[src/rtl/vending_controller.sv]
`default_nettype none
// +----------------------------------------------------------------------+
// | vending_controller: coin accumulation, vend/refund sequencing FSM     |
// | Rev 1.0                                                               |
// +----------------------------------------------------------------------+
module vending_controller #(
  parameter int PRICE          = 20,
  parameter int TIMEOUT_CYCLES = 255,
  parameter int DEP_W          = 6
) (
  input  logic             clk_i,
  input  logic             rst_ni,
  input  logic             nickel_i,
  input  logic             dime_i,
  input  logic             quarter_i,
  input  logic             cancel_i,
  output logic [DEP_W-1:0] deposit_o,
  output logic             exceed_o,
  output logic             refund_o,
  output logic [DEP_W-1:0] refund_amt_o,
  output logic             reject_o,
  output logic             busy_o
);

  localparam int               CNT_W    = $clog2(TIMEOUT_CYCLES);
  localparam logic [CNT_W-1:0] CNT_LAST = CNT_W'(TIMEOUT_CYCLES - 1);
  localparam logic [DEP_W-1:0] PRICE_V  = DEP_W'(PRICE);
  localparam logic [DEP_W-1:0] VAL_5    = DEP_W'(5);
  localparam logic [DEP_W-1:0] VAL_10   = DEP_W'(10);
  localparam logic [DEP_W-1:0] VAL_25   = DEP_W'(25);

  typedef enum logic [2:0] {
    S_IDLE     = 3'd0,
    S_COLLECT  = 3'd1,
    S_VEND     = 3'd2,
    S_COOLDOWN = 3'd3,
    S_REFUND   = 3'd4
  } state_e;

  state_e           state_q;
  logic [DEP_W-1:0] deposit_q;
  logic [DEP_W-1:0] refund_amt_q;
  logic             exceed_q;
  logic             refund_q;
  logic             reject_q;
  logic             busy_q;
  logic [CNT_W-1:0] cnt_q;

  logic             coin_vld;
  logic [DEP_W-1:0] coin_val;
  logic [DEP_W-1:0] deposit_d;

  // Only the highest-value coin of a multi-pulse cycle counts.
  always_comb begin
    coin_vld = quarter_i | dime_i | nickel_i;
    coin_val = '0;
    if (quarter_i)     coin_val = VAL_25;
    else if (dime_i)   coin_val = VAL_10;
    else if (nickel_i) coin_val = VAL_5;
    deposit_d = deposit_q + coin_val;
  end

  always_ff @(posedge clk_i) begin
    if (!rst_ni) begin
      state_q      <= S_IDLE;
      deposit_q    <= '0;
      refund_amt_q <= '0;
      exceed_q     <= 1'b0;
      refund_q     <= 1'b0;
      reject_q     <= 1'b0;
      busy_q       <= 1'b0;
      cnt_q        <= '0;
    end else begin
      exceed_q     <= 1'b0;
      refund_q     <= 1'b0;
      refund_amt_q <= '0;
      reject_q     <= 1'b0;
      case (state_q)
        S_IDLE: begin
          if (coin_vld) begin
            if (cancel_i) begin
              state_q      <= S_REFUND;
              refund_q     <= 1'b1;
              refund_amt_q <= coin_val;
              deposit_q    <= '0;
              busy_q       <= 1'b1;
            end else if (coin_val >= PRICE_V) begin
              state_q   <= S_VEND;
              exceed_q  <= 1'b1;
              deposit_q <= coin_val;
              busy_q    <= 1'b1;
            end else begin
              state_q   <= S_COLLECT;
              deposit_q <= coin_val;
              cnt_q     <= '0;
            end
          end
        end
        S_COLLECT: begin
          // With no coin deposit_d equals deposit_q, so one path covers both.
          if (cancel_i) begin
            state_q      <= S_REFUND;
            refund_q     <= 1'b1;
            refund_amt_q <= deposit_d;
            deposit_q    <= '0;
            busy_q       <= 1'b1;
          end else if (coin_vld) begin
            if (deposit_d >= PRICE_V) begin
              state_q  <= S_VEND;
              exceed_q <= 1'b1;
              busy_q   <= 1'b1;
            end
            deposit_q <= deposit_d;
            cnt_q     <= '0;
          end else if (cnt_q == CNT_LAST) begin
            state_q      <= S_REFUND;
            refund_q     <= 1'b1;
            refund_amt_q <= deposit_q;
            deposit_q    <= '0;
            busy_q       <= 1'b1;
          end else begin
            cnt_q <= cnt_q + 1'b1;
          end
        end
        S_VEND: begin
          state_q  <= S_COOLDOWN;
          reject_q <= coin_vld;
        end
        S_COOLDOWN: begin
          state_q   <= S_IDLE;
          deposit_q <= '0;
          busy_q    <= 1'b0;
          reject_q  <= coin_vld;
        end
        S_REFUND: begin
          state_q  <= S_IDLE;
          busy_q   <= 1'b0;
          reject_q <= coin_vld;
        end
        default: begin
          state_q   <= S_IDLE;
          deposit_q <= '0;
          busy_q    <= 1'b0;
        end
      endcase
    end
  end

  assign deposit_o    = deposit_q;
  assign exceed_o     = exceed_q;
  assign refund_o     = refund_q;
  assign refund_amt_o = refund_amt_q;
  assign reject_o     = reject_q;
  assign busy_o       = busy_q;

endmodule
`default_nettype wire

[config.mk]
export PLATFORM = ihp-sg13g2
export DESIGN_NAME = vending_controller
export DESIGN_NICKNAME = d
export VERILOG_FILES = /design/src/rtl/vending_controller.sv
export SDC_FILE = /design/constraint.sdc
export NUM_CORES = 1
export LEC_CHECK = 0
export BUFFER_PORTS_ARGS = -buffer_cell sg13g2_buf_1
export CORE_ASPECT_RATIO = 1.5
export CORE_UTILIZATION = 45
export CTS_BUF_LIST = sg13g2_buf_2 sg13g2_buf_4 sg13g2_buf_8
export DETAILED_ROUTE_END_ITERATION = 8
export RECOVER_POWER = 100
export SLEW_MARGIN = 10
export SYNTH_ARGS = -nofsm -noshare
export SYNTH_HDL_FRONTEND = slang
export SYNTH_SLANG_ARGS = --single-unit
[constraint.sdc]
create_clock -name clk_i -period 3 [get_ports clk_i]
set_input_delay 0.15 -clock clk_i [delete_from_list [all_inputs] [get_ports clk_i]]
set_output_delay 0.15 -clock clk_i [all_outputs]
set_load 0.02 [all_outputs]
[ihp-sg13g2_excerpts/config.mk]
# Some lines of ihp-sg13g2/config.mk
# A value set with ?= is a default, which the design's own settings replace.
export DONT_USE_CELLS += \
sg13g2_lgcp_1 \
sg13g2_sighold \
sg13g2_slgcp_1 \
sg13g2_dfrbp_2
export MIN_ROUTING_LAYER    ?= Metal2
export MAX_ROUTING_LAYER    ?= Metal5
[ihp-sg13g2_excerpts/tech.lef]
# Some lines of ihp-sg13g2/lef/sg13g2_tech.lef
LAYER Metal2
  TYPE ROUTING ;
  DIRECTION VERTICAL ;
  PITCH 0.48 ;
  WIDTH 0.20 ;
END Metal2
LAYER Metal3
  TYPE ROUTING ;
  DIRECTION HORIZONTAL ;
  PITCH 0.42 ;
  WIDTH 0.20 ;
END Metal3
LAYER Metal4
  TYPE ROUTING ;
  DIRECTION VERTICAL ;
  PITCH 0.48 ;
  WIDTH 0.20 ;
END Metal4
LAYER Metal5
  TYPE ROUTING ;
  DIRECTION HORIZONTAL ;
  PITCH 0.42 ;
  WIDTH 0.20 ;
END Metal5
# Some lines of ihp-sg13g2/lef/sg13g2_stdcell.lef
SITE CoreSite
  CLASS CORE ;
  SIZE 0.48 BY 3.78 ;
END CoreSite
[ihp-sg13g2_excerpts/setRC.tcl]
# Some lines of ihp-sg13g2/setRC.tcl
# kohm/um and pF/um, for estimates until the routed wires are extracted.
set_layer_rc -layer Metal2 -resistance 2.53519E-03 -capacitance 1.69121E-04
set_layer_rc -layer Metal3 -resistance 1.54329E-03 -capacitance 1.82832E-04
set_layer_rc -layer Metal4 -resistance 6.31424E-04 -capacitance 1.66454E-04
set_layer_rc -layer Metal5 -resistance 6.84051E-04 -capacitance 8.57431E-05
set_wire_rc -signal -resistance 2.07259E-03 -capacitance 1.73072E-04
set_wire_rc -clock -resistance 2.48603E-03 -capacitance 1.44812E-04
[ihp-sg13g2_excerpts/cells.lib]
/* Excerpt of the cell library that the flow read, with its values unchanged. Cells: for some kinds
   of gate, the type with the most total area after synthesis of run 1. It also covers part of the
   worst setup path after layout of run 1. Delay tables are given for some arcs of that path. The
   other tables are samples, cut to their first index points. Other cells, attributes and tables are
   omitted. */
/* ihp-sg13g2/lib/sg13g2_stdcell_typ_1p20V_25C.lib */
library (sg13g2_stdcell_typ_1p20V_25C) {
  delay_model : table_lookup;
  capacitive_load_unit (1,pf);
  leakage_power_unit : "1pW";
  time_unit : "1ns";
  voltage_unit : "1V";
  nom_temperature : 25;
  nom_voltage : 1.2;
  operating_conditions (sg13g2_stdcell_typ_1p20V_25C) {
    process : 1;
    temperature : 25;
    voltage : 1.2;
  }
  lu_table_template (TIMING_DELAY_7x7ds1) {
    variable_1 : input_net_transition;
    variable_2 : total_output_net_capacitance;
  }
  power_lut_template (passive_POWER_7x1ds1) {
    variable_1 : input_transition_time;
  }
  cell (sg13g2_a21oi_1) {
    area : 9.072;
    cell_leakage_power : 114.477;
    pin (Y) {
      direction : "output";
      function : "!((A1*A2)+B1)";
      max_capacitance : 0.3;
      timing () {
        related_pin : "A2";
        timing_sense : negative_unate;
        timing_type : combinational;
        cell_fall (TIMING_DELAY_7x7ds1) {
          index_1 ("0.0186, 0.0966, 0.174, 0.3294, 0.6408, 1.263, 2.5074");
          index_2 ("0.001, 0.0234, 0.039, 0.0648, 0.108, 0.18, 0.3");
          values ( \
            "0.0437264, 0.138243, 0.202253, 0.307777, 0.484323, 0.777835, 1.26719", \
            "0.0725252, 0.175583, 0.240124, 0.345771, 0.522307, 0.816419, 1.30523", \
            "0.0914559, 0.207923, 0.275062, 0.381905, 0.558629, 0.85247, 1.34211", \
            "0.117786, 0.261257, 0.336195, 0.449849, 0.629933, 0.924408, 1.41415", \
            "0.153592, 0.344823, 0.436272, 0.566693, 0.762833, 1.06775, 1.55973", \
            "0.200996, 0.46861, 0.587389, 0.752247, 0.983912, 1.32493, 1.84301", \
            "0.265774, 0.637842, 0.805929, 1.027, 1.32473, 1.73945, 2.33171" \
          );
        }
      }
    }
    pin (A1) {
      direction : "input";
      capacitance : 0.00301392;
    }
    pin (A2) {
      direction : "input";
      capacitance : 0.00304949;
    }
    pin (B1) {
      direction : "input";
      capacitance : 0.00287829;
    }
  }
  cell (sg13g2_buf_1) {
    area : 7.2576;
    pin (X) {
      direction : "output";
      function : "A";
      max_capacitance : 0.3;
      timing () {
        related_pin : "A";
        timing_sense : positive_unate;
        timing_type : combinational;
        cell_rise (TIMING_DELAY_7x7ds1) {
          index_1 ("0.0186, 0.0966, 0.174, 0.3294, 0.6408, 1.263, 2.5074");
          index_2 ("0.001, 0.0234, 0.039, 0.0648, 0.108, 0.18, 0.3");
          values ( \
            "0.0497009, 0.115315, 0.158891, 0.230819, 0.350969, 0.551218, 0.884669", \
            "0.0829743, 0.149228, 0.192875, 0.26469, 0.385024, 0.585176, 0.91895", \
            "0.103788, 0.170779, 0.214343, 0.286279, 0.406452, 0.606907, 0.940268", \
            "0.132908, 0.202704, 0.246186, 0.317797, 0.437829, 0.63809, 0.971759", \
            "0.172056, 0.249008, 0.292117, 0.363637, 0.483223, 0.683356, 1.01661", \
            "0.224761, 0.315172, 0.358203, 0.429152, 0.5489, 0.747993, 1.08054", \
            "0.295565, 0.406667, 0.45348, 0.525325, 0.64542, 0.845755, 1.1786" \
          );
        }
      }
    }
    pin (A) {
      direction : "input";
      capacitance : 0.00226339;
    }
  }
  cell (sg13g2_dfrbpq_1) {
    area : 48.9888;
    cell_leakage_power : 510.516;
    pin (Q) {
      direction : "output";
      function : "IQ";
      max_capacitance : 0.3;
    }
    pin (CLK) {
      direction : "input";
      capacitance : 0.00276968;
      internal_power () {
        rise_power (passive_POWER_7x1ds1) {
          index_1 ("0.0186, 0.0966, 0.174");
          values ( \
            "0.0110468, 0.0106605, 0.0106869" \
          );
        }
      }
    }
    pin (D) {
      direction : "input";
      capacitance : 0.00141962;
    }
    pin (RESET_B) {
      direction : "input";
      capacitance : 0.00508666;
    }
    ff (IQ,IQN) {
      clear : "RESET_B'";
      clocked_on : "CLK";
      next_state : "D";
    }
  }
  cell (sg13g2_nor2_1) {
    area : 7.2576;
    cell_leakage_power : 82.9235;
    pin (Y) {
      direction : "output";
      function : "!(A+B)";
      max_capacitance : 0.3;
    }
    pin (A) {
      direction : "input";
      capacitance : 0.00304068;
    }
    pin (B) {
      direction : "input";
      capacitance : 0.00291906;
    }
  }
  cell (sg13g2_o21ai_1) {
    area : 9.072;
    pin (Y) {
      direction : "output";
      function : "!((A1+A2)*B1)";
      max_capacitance : 0.3;
      timing () {
        related_pin : "A1";
        timing_sense : negative_unate;
        timing_type : combinational;
        cell_rise (TIMING_DELAY_7x7ds1) {
          index_1 ("0.0186, 0.0966, 0.174, 0.3294, 0.6408, 1.263, 2.5074");
          index_2 ("0.001, 0.0234, 0.039, 0.0648, 0.108, 0.18, 0.3");
          values ( \
            "0.0668415, 0.223627, 0.330984, 0.508018, 0.804765, 1.29807, 2.12143", \
            "0.0953483, 0.256032, 0.363672, 0.540956, 0.837477, 1.33134, 2.15476", \
            "0.113884, 0.283765, 0.391799, 0.569293, 0.86581, 1.36012, 2.18272", \
            "0.14018, 0.334521, 0.447091, 0.626565, 0.923634, 1.41808, 2.24234", \
            "0.177062, 0.419033, 0.545726, 0.737104, 1.04045, 1.5361, 2.35958", \
            "0.230108, 0.545586, 0.69841, 0.92049, 1.25197, 1.76604, 2.59242", \
            "0.311662, 0.729801, 0.929623, 1.20332, 1.59581, 2.17108, 3.04503" \
          );
        }
      }
    }
    pin (A1) {
      direction : "input";
      capacitance : 0.00337155;
    }
    pin (A2) {
      direction : "input";
      capacitance : 0.0033406;
    }
    pin (B1) {
      direction : "input";
      capacitance : 0.00320963;
    }
  }
}
== The excerpt's cells in the synthesized netlist of run 1 ==
Cells by type
  dfrbpq_1: number 27, total area 1322.7 um^2
  nor2_1: number 34, total area 246.8 um^2
  a21oi_1: number 22, total area 199.6 um^2
  o21ai_1: number 20, total area 181.4 um^2
  buf_1: number 5, total area 36.3 um^2
  types not in the excerpt (29): number 138, total area 1610.9 um^2
  all cells: number 246, total area 3597.7 um^2

== Slew, load and delay along the final worst setup path of run 1 ==
Loads are pin plus wire capacitance. Wire resistance can move a delay away from a plain table lookup.
Start of the path
  kind: register -> register
  clock arrival at the launching flip-flop: 0.2003 ns
Arc by arc
  dfrbpq_1: pins CLK -> Q, transitions rise -> rise, input wire delay 0.0000 ns, input slew 0.0565 ns, output load 0.0178 pF, arc delay 0.2237 ns, arrival at the output 0.4240 ns
  buf_1: pins A -> X, transitions rise -> rise, input wire delay 0.0003 ns, input slew 0.0802 ns, output load 0.0448 pF, arc delay 0.2012 ns, arrival at the output 0.6255 ns
  or2_1: pins B -> X, transitions rise -> rise, input wire delay 0.0009 ns, input slew 0.1874 ns, output load 0.0046 pF, arc delay 0.1212 ns, arrival at the output 0.7476 ns
  a21oi_1: pins A2 -> Y, transitions rise -> fall, input wire delay 0.0000 ns, input slew 0.0345 ns, output load 0.0116 pF, arc delay 0.0949 ns, arrival at the output 0.8425 ns
  or2_1: pins A -> X, transitions fall -> fall, input wire delay 0.0002 ns, input slew 0.0939 ns, output load 0.0102 pF, arc delay 0.1480 ns, arrival at the output 0.9906 ns
  a221oi_1: pins A2 -> Y, transitions fall -> rise, input wire delay 0.0002 ns, input slew 0.0484 ns, output load 0.0052 pF, arc delay 0.1673 ns, arrival at the output 1.1581 ns
  nand4_1: pins D -> Y, transitions rise -> fall, input wire delay 0.0000 ns, input slew 0.1311 ns, output load 0.0187 pF, arc delay 0.2619 ns, arrival at the output 1.4200 ns
  o21ai_1: pins A1 -> Y, transitions fall -> rise, input wire delay 0.0005 ns, input slew 0.2336 ns, output load 0.0104 pF, arc delay 0.1993 ns, arrival at the output 1.6198 ns
  mux2_1: pins S -> X, transitions rise -> fall, input wire delay 0.0001 ns, input slew 0.1681 ns, output load 0.0028 pF, arc delay 0.1971 ns, arrival at the output 1.8170 ns
At the end point
  arrival time: 1.8170 ns
  required time: 3.0794 ns
  setup slack: 1.2624 ns

==> reports/results.ini, run 1 <==
[synth]
synth.distinct_cells = 34
synth-seq-cells = 27
syn_inst = 246
synth_area_sq_mm = 0.00360
postSynthAreaPerCell_sq_um = 14.6
yosysWarnings = 1
synth.yosys.seq_area_share = 0.368

[clocking]
cts_htree_levels = 2
clockBufferDepth = 2
root_buffer = buf_4
hold_buffers = 0
cts_setup_buffers = 0
cts-resized-gates = 0
clock-sinks = 27
clock_latency_ns = 0.20
numCtsBuffers = 5
clkTransAtPathRegs_ns = 0.06
cts_tree = done

[global_routing]
grt_usage = 0.0630
antenna_found_initial = 0
grt_overflow = 0
grt_max_degree = 9
grt_first_pass_wirelength_mm = 11.1
grt_pass1_vias = 1749

[die]
io_pins = 22
die_area_sq_mm = 0.0156
taps = 0
die_y_um = 145
core_area_sq_mm = 0.00767
chipWidth_um = 108
rows = 28
start_util = 0.469

[cells_and_area]
fillCellCount = 497
drive_above_1_share = 0.0267
num_antenna_cells = 0
layout_commonest_cell = buf_1
area_delta_synth_final_pct = 6.51
final_cell_mix = buf_1 (37), nor2_1 (34), dfrbpq_1 (27), tiehi (27), a21oi_1 (23)
fin_nets = 307

[route]
first_iter_violations = 132
avgViaCountPerCell = 6.35
drc = 0
wl_metal4_um = 625
ant_nets = 0
dr_total_vias = 1904
dr_wl_metal3_mm = 2.38
wire_per_inst_um = 22.9
top_layer = Metal5
wl_metal2_mm = 3.86
drt-total-wl_mm = 6.86
drtPass1Iterations = 4

[critical_path]
cp.arrival_ns = 1.82
cp-end-kind = flop
critical_path.max_fanout = 8
worstSetupPathType = flop to flop
cp.required_ns = 3.08
start_kind = flop

[placement]
hpwl_mm = 5.45
gp_congestion = 0.464
port_buffers = 21

[sta]
fin_skew_ns = 0.00988
hold_viol = 0
min_period_ns = 1.74
setup_viol = 0
period_share = 0.579
tns_ns = 0
timing.fmax_ghz = 0.576
slew_headroom = 0.809
drv_slew = 0
worst_slew_pin_slew_ns = 0.479
drv_fanout = 0
rsz0062_at_grt = false
holdWs_ns = 0.210

[power]
power.density_mw_per_mm2 = 207
irDropWorstVdd_mv = 2.10
p_leak_nw = 244

[outcome]
status = finished clean

[min_path]
min_path_type = input port to flop

[run]
drv_cap = 0

synth_stat cells:
library cell / count / area share
nand2_1: 14 / 0.028
mux2_1: 5 / 0.025
a21oi_1: 22 / 0.055
nand3b_1: 3 / 0.011
a221oi_1: 4 / 0.016
and4_1: 2 / 0.0081
o21ai_1: 20 / 0.050
inv_1: 7 / 0.011
buf_2: 2 / 0.0050
or2_2: 1 / 0.0030
a21oi_2: 2 / 0.0081
buf_8: 6 / 0.039
nand4_1: 6 / 0.018
nor3_2: 1 / 0.0045
buf_1: 5 / 0.010
a22oi_1: 8 / 0.024
nor4_1: 3 / 0.0091
xnor2_1: 5 / 0.020
and2_1: 12 / 0.030
xor2_1: 6 / 0.024
or2_1: 3 / 0.0076
tiehi: 1 / 0.0020
dfrbpq_1: 27 / 0.37
or3_1: 3 / 0.011
nor2b_1: 9 / 0.023
nand3_1: 9 / 0.023
nand2b_1: 4 / 0.010
nor3_1: 8 / 0.020
and3_1: 5 / 0.018
a21o_1: 4 / 0.014
buf_16: 2 / 0.025
nor2_1: 34 / 0.069
nor2_2: 2 / 0.0061
or4_1: 1 / 0.0040
per-layer routing:
layer	GRT usage	up-vias
Metal1	-	968
Metal2	0.190	843
Metal3	0.0742	91
Metal4	0.00458	2
Metal5	0	-
path summary, 6_finish.rpt:
path                                                 from                 endpoint  slack [ns]  cells past startpoint
worst min register to register      cnt_q[7]$_SDFFE_PN0P_    cnt_q[7]$_SDFFE_PN0P_        0.32                      2
worst max register to register  deposit_o[4]$_SDFFE_PN0P_      busy_o$_SDFFE_PN0P_        1.26                      8
worst max-delay path            deposit_o[4]$_SDFFE_PN0P_      busy_o$_SDFFE_PN0P_        1.26                      8
worst min-delay path                               rst_ni  state_q[0]$_SDFFE_PN0P_        0.21                      2
flip-flops by register name (all words and copies together) (netlist names):
name          count
cnt_q             8
deposit_o         6
refund_amt_o      6
state_q           3
busy_o            1
exceed_o          1
refund_o          1
reject_o          1
where the power goes:
part | total [mW] | switching [mW] | internal (mW)
logic | 0.133 | 0.0865 | 0.0469
clock network | 0.143 | 0.0801 | 0.0628
registers | 0.516 | 0.00880 | 0.507
kinds of logic after synthesis:
kind of cell              after synthesis  share of synthesized area
and+or+nand+nor                       120                      0.302
muxes                                   5                     0.0252
buffers and inverters                  22                     0.0903
other                                   1                    0.00202
AOI/OAI and AO/OA                      60                      0.168
xor gates and xnor gates               11                     0.0444
DFF                                    27                      0.368
through the flow:
stage	instances	utilization	setup slack (ns)	instance area [sq um]	power [mW]
after global routing	300	0.500	1.16	3830	0.828
after floorplan	272	-	1.61	3790	0.633
final	300	0.500	1.26	3830	0.792
after detailed placement	294	0.491	1.16	3770	0.657
after global placement	294	0.491	1.23	3770	0.656
after CTS	300	0.501	1.31	3850	0.798
layout make-up:
class,count,area [sq um],area share
multi-input cells,196,1930,0.503
flip-flops and latches,27,1320,0.345
repair buffers,37,269,0.0701
tie cells,27,196,0.0511
clock buffers,5,72.6,0.0189
inverters,7,38.1,0.00994
clock inverters,1,5.44,0.00142
worst max-delay path, cell delays in order (launching register included):
cell      delay (ns)
dfrbpq_1        0.22
buf_1           0.20
or2_1           0.12
a21oi_1         0.09
or2_1           0.15
a221oi_1        0.17
nand4_1         0.26
o21ai_1         0.20
mux2_1          0.20
Note: power is estimated with default switching activity, not from simulation.
==> run 2, diff against run 1 <==
--- a/config.mk
+++ b/config.mk
@@ -5,11 +5,13 @@
 export SDC_FILE = /design/constraint.sdc
 export NUM_CORES = 1
 export LEC_CHECK = 0
+export ABC_AREA = 1
 export BUFFER_PORTS_ARGS = -buffer_cell sg13g2_buf_1
 export CORE_ASPECT_RATIO = 1.5
 export CORE_UTILIZATION = 45
 export CTS_BUF_LIST = sg13g2_buf_2 sg13g2_buf_4 sg13g2_buf_8
 export DETAILED_ROUTE_END_ITERATION = 8
+export PLACE_DENSITY = 0.68
 export RECOVER_POWER = 100
 export SLEW_MARGIN = 10
 export SYNTH_ARGS = -nofsm -noshare
==> constraint.sdc (replaced) <==
create_clock -name clk_i -period 1.5 [get_ports clk_i]
set_input_delay 0.075 -clock clk_i [delete_from_list [all_inputs] [get_ports clk_i]]
set_output_delay 0.075 -clock clk_i [all_outputs]
set_load 0.02 [all_outputs]
==> reports/results.ini, run 2 <==
[cells_and_area]
regMostFlops = cnt_q
num_antenna_cells = 0  ; unchanged
fillCellCount = 380  ; -24%
postLayoutCoreUtil = 0.548  ; +0.0485
drive_above_1_share = 0.0981  ; +0.0714
fin_nets = 272  ; -11%
layout_commonest_cell = nand2_1
final_cell_mix = nand2_1 (38), buf_1 (32), tiehi (27)
stdcell_count = 265  ; -12%
largest_reg_flops = 8  ; unchanged
design_area_sq_mm = 0.00333  ; -13%
area_delta_synth_final_pct = 17.8

[clocking]
cts_htree_levels = 2  ; unchanged
clockBufferDepth = 2  ; unchanged
clock-sinks = 27  ; unchanged
cts_tree = done
clkTransAtPathRegs_ns = 0.05  ; about the same
clock_latency_ns = 0.20  ; about the same
numCtsBuffers = 5  ; unchanged
root_buffer = buf_4

[route]
drt-total-wl_mm = 5.00  ; -27%
drc = 0  ; unchanged
top_layer = Metal4
wl_metal4_um = 286  ; -54%
dr_wl_metal3_mm = 1.88  ; -21%
first_iter_violations = 146  ; +11%
wire_per_inst_um = 18.9  ; -18%
avgViaCountPerCell = 5.41  ; -15%
wl_metal2_mm = 2.84  ; -27%
ant_nets = 0  ; unchanged
drtPass1Iterations = 4  ; unchanged
dr_total_vias = 1434  ; -25%

[sta]
timing.fmax_ghz = 0.736  ; +28%
hold_viol = 0  ; unchanged
tns_ns = 0  ; unchanged
rsz0062_at_grt = false
drv_slew = 0  ; unchanged
period_share = 0.905  ; +0.326
setup_viol = 0  ; unchanged
slew_headroom = 0.895  ; +0.0862
fin_skew_ns = 0.00414  ; -0.00574 ns
worst_slew_pin_slew_ns = 0.263  ; -0.216 ns
min_period_ns = 1.36  ; -0.379 ns
drv_fanout = 0  ; unchanged

[die]
core_area_sq_mm = 0.00608  ; -21%
start_util = 0.465  ; -0.00394
chipWidth_um = 99.7  ; -7.7%
die_area_sq_mm = 0.0132  ; -16%
rows = 25  ; -11%
taps = 0  ; unchanged
io_pins = 22  ; unchanged
die_y_um = 132  ; -8.6%

[global_routing]
grt_usage = 0.0574  ; -0.00555
grt_overflow = 0  ; unchanged
grt_first_pass_wirelength_mm = 8.28  ; -25%
grt_pass1_vias = 1432  ; -18%
antenna_found_initial = 0  ; unchanged
grt_max_degree = 9  ; unchanged

[power]
power.density_mw_per_mm2 = 519  ; +150%
irDropWorstVdd_mv = 6.55  ; +210%
p_leak_nw = 177  ; -28%
total_power_mw = 1.73  ; +120%

[synth]
synth.distinct_cells = 23  ; -32%
postSynthAreaPerCell_sq_um = 14.1  ; -3.8%
synth_top_area_frac = 0.468  ; +0.100
ys_top_cells_by_area = dfrbpq_1 (47%), nand2_1 (9.8%), a21oi_1 (7.4%), nor2_1 (5.1%), a22oi_1 (3.5%)
netlist.top_cell.by_area = dfrbpq_1
synth-seq-cells = 27  ; unchanged
syn_inst = 201  ; -18%
synth_area_sq_mm = 0.00283  ; -21%
ys.flop_type = dfrbpq_1
synth.yosys.seq_area_share = 0.468  ; +0.100
yosysMostFrequentCell = nand2_1
synth_common_cells = nand2_1 (38), dfrbpq_1 (27), a21oi_1 (23)
yosysWarnings = 1  ; unchanged

[placement]
hpwl_mm = 4.15  ; -24%
dp_cells = 257  ; -13%
port_buffers = 21  ; unchanged
gp_congestion = 0.447  ; -3.7%
dpl_cell_area_sq_mm = 0.00323  ; -14%

[min_path]
min_path_type = input port to flop

[critical_path]
cp-end-kind = flop
worstSetupPathType = flop to flop
cp.required_ns = 1.57  ; -1.51 ns
start_kind = flop
cp.arrival_ns = 1.43  ; -0.39 ns
critical_path.max_fanout = 5  ; -3

[outcome]
status = finished clean

[run]
drv_cap = 0  ; unchanged

run 2: where the power goes:
part	internal, mW	switching (mW)
clock network	0.125	0.150
logic	0.119	0.246
registers	1.06	0.0280
total	1.31	0.424
run 2: kinds of logic (layout without fill, tap and decap cells):
kind of cell | count (synthesis) | after routing | share of synthesized area
AND/OR/NAND/NOR | 104 | 104 | 0.309
AO/OA/AOI/OAI | 38 | 38 | 0.128
flip-flops | 27 | 27 | 0.468
buffers and inverters | 23 | 61 | 0.0520
XOR/XNOR | 8 | 8 | 0.0411
other | 1 | 27 | 0.00257
run 2: timing repair:
item                                   in CTS  in global routing
hold buffers                                0                  0
resized for setup                           0                  3
setup buffers                               0                  2
endpoints found under the hold margin       0                  0
setup endpoints to repair                   0                  8
run 2: layout make-up:
type	instances	area, sq um	share of cell area
multi-input cells	150	1350	0.406
flip-flops and latches	27	1320	0.398
repair buffers	32	232	0.0697
tie cells	27	196	0.0588
inverters	23	147	0.0441
clock buffers	5	72.6	0.0218
clock inverters	1	5.44	0.00163
run 2: worst paths after layout:
kind / start / end / slack [ns] / cells past startpoint
worst min-delay path: rst_ni / state_q[0]$_SDFFE_PN0P_ / 0.11 / 3
worst min register to register: busy_o$_SDFFE_PN0P_ / busy_o$_SDFFE_PN0P_ / 0.29 / 2
worst max register to register: state_q[1]$_SDFFE_PN0P_ / cnt_q[6]$_SDFFE_PN0P_ / 0.14 / 13
worst max-delay path: state_q[1]$_SDFFE_PN0P_ / cnt_q[6]$_SDFFE_PN0P_ / 0.14 / 13
run 2: routing by layer:
metal	up-vias	GRT usage
Metal2	617	0.160
Metal5	-	0
Metal4	0	0
Metal3	38	0.0777
Metal1	779	-
run 2: per-stage QoR:
step	setup WS (ns)	hold slack, ns
floorplan	0.257	0.161
global placement	0.0177	0.274
detailed placement	0.00908	0.282
CTS	0.0905	0.105
global route	0.00511	0.120
finish	0.142	0.110
run 2: critical path: stages, from the launching register on:
cell,delay (ns)
dfrbpq_1,0.21
nor2_2,0.10
inv_1,0.07
nor2_2,0.10
inv_2,0.05
o21ai_1,0.06
nand2_2,0.11
nor2_2,0.09
nand2_2,0.07
inv_2,0.04
and3_1,0.13
and2_1,0.11
nor2_1,0.04
nor3_2,0.06
==> run 3, diff against run 2 <==
--- a/config.mk
+++ b/config.mk
@@ -5,13 +5,12 @@
 export SDC_FILE = /design/constraint.sdc
 export NUM_CORES = 1
 export LEC_CHECK = 0
-export ABC_AREA = 1
 export BUFFER_PORTS_ARGS = -buffer_cell sg13g2_buf_1
 export CORE_ASPECT_RATIO = 1.5
-export CORE_UTILIZATION = 45
+export CORE_UTILIZATION = 55
 export CTS_BUF_LIST = sg13g2_buf_2 sg13g2_buf_4 sg13g2_buf_8
 export DETAILED_ROUTE_END_ITERATION = 8
-export PLACE_DENSITY = 0.68
+export PLACE_DENSITY = 0.79
 export RECOVER_POWER = 100
 export SLEW_MARGIN = 10
 export SYNTH_ARGS = -nofsm -noshare
==> reports/results.ini, run 3 (same netlist as run 1, synthesis figures left out) <==
[die]
io_pins = 22  ; unchanged
chipWidth_um = 101  ; +1.3%
start_util = 0.579  ; +0.114
core_area_sq_mm = 0.00621  ; +2.2%
rows = 25  ; unchanged
taps = 0  ; unchanged
die_y_um = 134  ; +1.5%
die_area_sq_mm = 0.0135  ; +2.9%

[sta]
drv_slew = 0  ; unchanged
hold_viol = 0  ; unchanged
setup_viol = 0  ; unchanged
timing.fmax_ghz = 0.698  ; -5.2%
min_period_ns = 1.43  ; +0.0745 ns
fin_skew_ns = 0.00438  ; +0.000241 ns
drv_fanout = 0  ; unchanged
worst_slew_pin_slew_ns = 0.353  ; +0.0902 ns
holdWs_ns = 0.151  ; +0.0409 ns
tns_ns = 0  ; unchanged
period_share = 0.955  ; +0.0497
slew_headroom = 0.859  ; -0.0360
setup_slack_ns = 0.0673  ; -0.0745 ns

[clocking]
root_buffer = buf_4
hold_buffers = 0  ; unchanged
numCtsBuffers = 5  ; unchanged
clock-sinks = 27  ; unchanged
clock_latency_ns = 0.20  ; about the same
clockBufferDepth = 2  ; unchanged
cts_tree = done
clkTransAtPathRegs_ns = 0.05  ; about the same
cts_htree_levels = 2  ; unchanged

[run]
drv_cap = 0  ; unchanged

[critical_path]
cp.arrival_ns = 1.52  ; +0.09 ns
worstSetupPathType = flop to flop
cp.required_ns = 1.59  ; +0.02 ns
critical_path.max_fanout = 7  ; +2
cp-end-kind = flop
start_kind = flop
r2r_cells = 8  ; -5

[global_routing]
antenna_found_initial = 0  ; unchanged
grt_usage = 0.0726  ; +0.0152
grt_pass1_vias = 1807  ; +26%
grt_overflow = 0  ; unchanged
grt_first_pass_wirelength_mm = 11.0  ; +33%
grt_max_degree = 9  ; unchanged

[cells_and_area]
final_cell_mix = buf_1 (46), nor2_1 (34), tiehi (27)
num_antenna_cells = 0  ; unchanged
fillCellCount = 340  ; -11%
area_delta_synth_final_pct = 10.4
largest_reg_flops = 8  ; unchanged
regMostFlops = cnt_q
fin_nets = 322  ; +18%
drive_above_1_share = 0.0667  ; -0.0314
layout_commonest_cell = buf_1

[route]
ant_nets = 0  ; unchanged
wl_metal2_mm = 3.89  ; +37%
first_iter_violations = 147  ; +0.68%
drtPass1Iterations = 4  ; unchanged
dr_total_vias = 1912  ; +33%
dr_wl_metal3_mm = 2.35  ; +25%
wire_per_inst_um = 21.5  ; +14%
avgViaCountPerCell = 6.07  ; +12%
drc = 0  ; unchanged
drt-total-wl_mm = 6.77  ; +36%
wl_metal4_um = 537  ; +88%

[placement]
hpwl_mm = 5.44  ; +31%
port_buffers = 21  ; unchanged
gp_congestion = 0.479  ; +7.1%
dp_slack_ns = -0.0115  ; -0.0206 ns

[power]
power.density_mw_per_mm2 = 402  ; -23%
p_leak_nw = 153  ; -13%
irDropWorstVdd_mv = 4.40  ; -33%

[min_path]
min_path_type = input port to flop
min_path_cells = 3  ; unchanged

[outcome]
status = finished clean

[run 3: metrics by stage]
| stage | util | instance area, sq um | std cells | power (mW) |
|---|---|---|---|---|
| final | 0.639 | 3970 | 315 | 1.60 |
| after global routing | 0.639 | 3970 | 315 | 1.66 |
| after CTS | 0.636 | 3960 | 314 | 1.60 |
| after detailed placement | 0.624 | 3880 | 308 | 1.33 |
| after global placement | 0.624 | 3880 | 308 | 1.32 |
| after floorplan | - | 3790 | 272 | 1.27 |
[run 3: worst paths after layout]
path                                                start                    end  slack, ns
worst max-delay path            deposit_o[0]$_SDFFE_PN0P_    busy_o$_SDFFE_PN0P_       0.07
worst min-delay path                               rst_ni  cnt_q[0]$_SDFFE_PN0P_       0.15
worst max register to register  deposit_o[0]$_SDFFE_PN0P_    busy_o$_SDFFE_PN0P_       0.07
worst min register to register      cnt_q[7]$_SDFFE_PN0P_  cnt_q[7]$_SDFFE_PN0P_       0.31
[run 3: critical path: stages (launching register included)]
cell and delay (ns):
dfrbpq_2 0.23, mux2_1 0.12, nand2_1 0.09, a21o_1 0.15, mux2_1 0.15, nand4_1 0.13
buf_2 0.12, o21ai_1 0.14, mux2_1 0.20
[run 3: layout make-up]
type / count / area [sq um] / share of cell area
inverters: 7 / 38.1 / 0.00959
clock buffers: 5 / 72.6 / 0.0183
multi-input cells: 196 / 1940 / 0.489
clock inverters: 1 / 5.44 / 0.00137
repair buffers: 52 / 388 / 0.0977
flip-flops and latches: 27 / 1330 / 0.335
tie cells: 27 / 196 / 0.0493
[run 3: per-layer routing]
| layer | global-route usage | vias to the layer above | share of wire |
|---|---|---|---|
| Metal1 | - | 1000 | - |
| Metal3 | 0.0842 | 93 | 0.35 |
| Metal2 | 0.226 | 819 | 0.57 |
| Metal5 | 0 | - | 0 |
| Metal4 | 0.00332 | 0 | 0.079 |
[run 3: where the power goes]
part	total, mW	switching (mW)	internal, mW
Combinational	0.282	0.175	0.107
Clock	0.274	0.149	0.125
Sequential	1.04	0.0222	1.02
[run 3: what timing repair did]
item,in CTS,in global routing
gates resized for setup,0,5
setup endpoints to repair,0,5
setup buffers,0,1
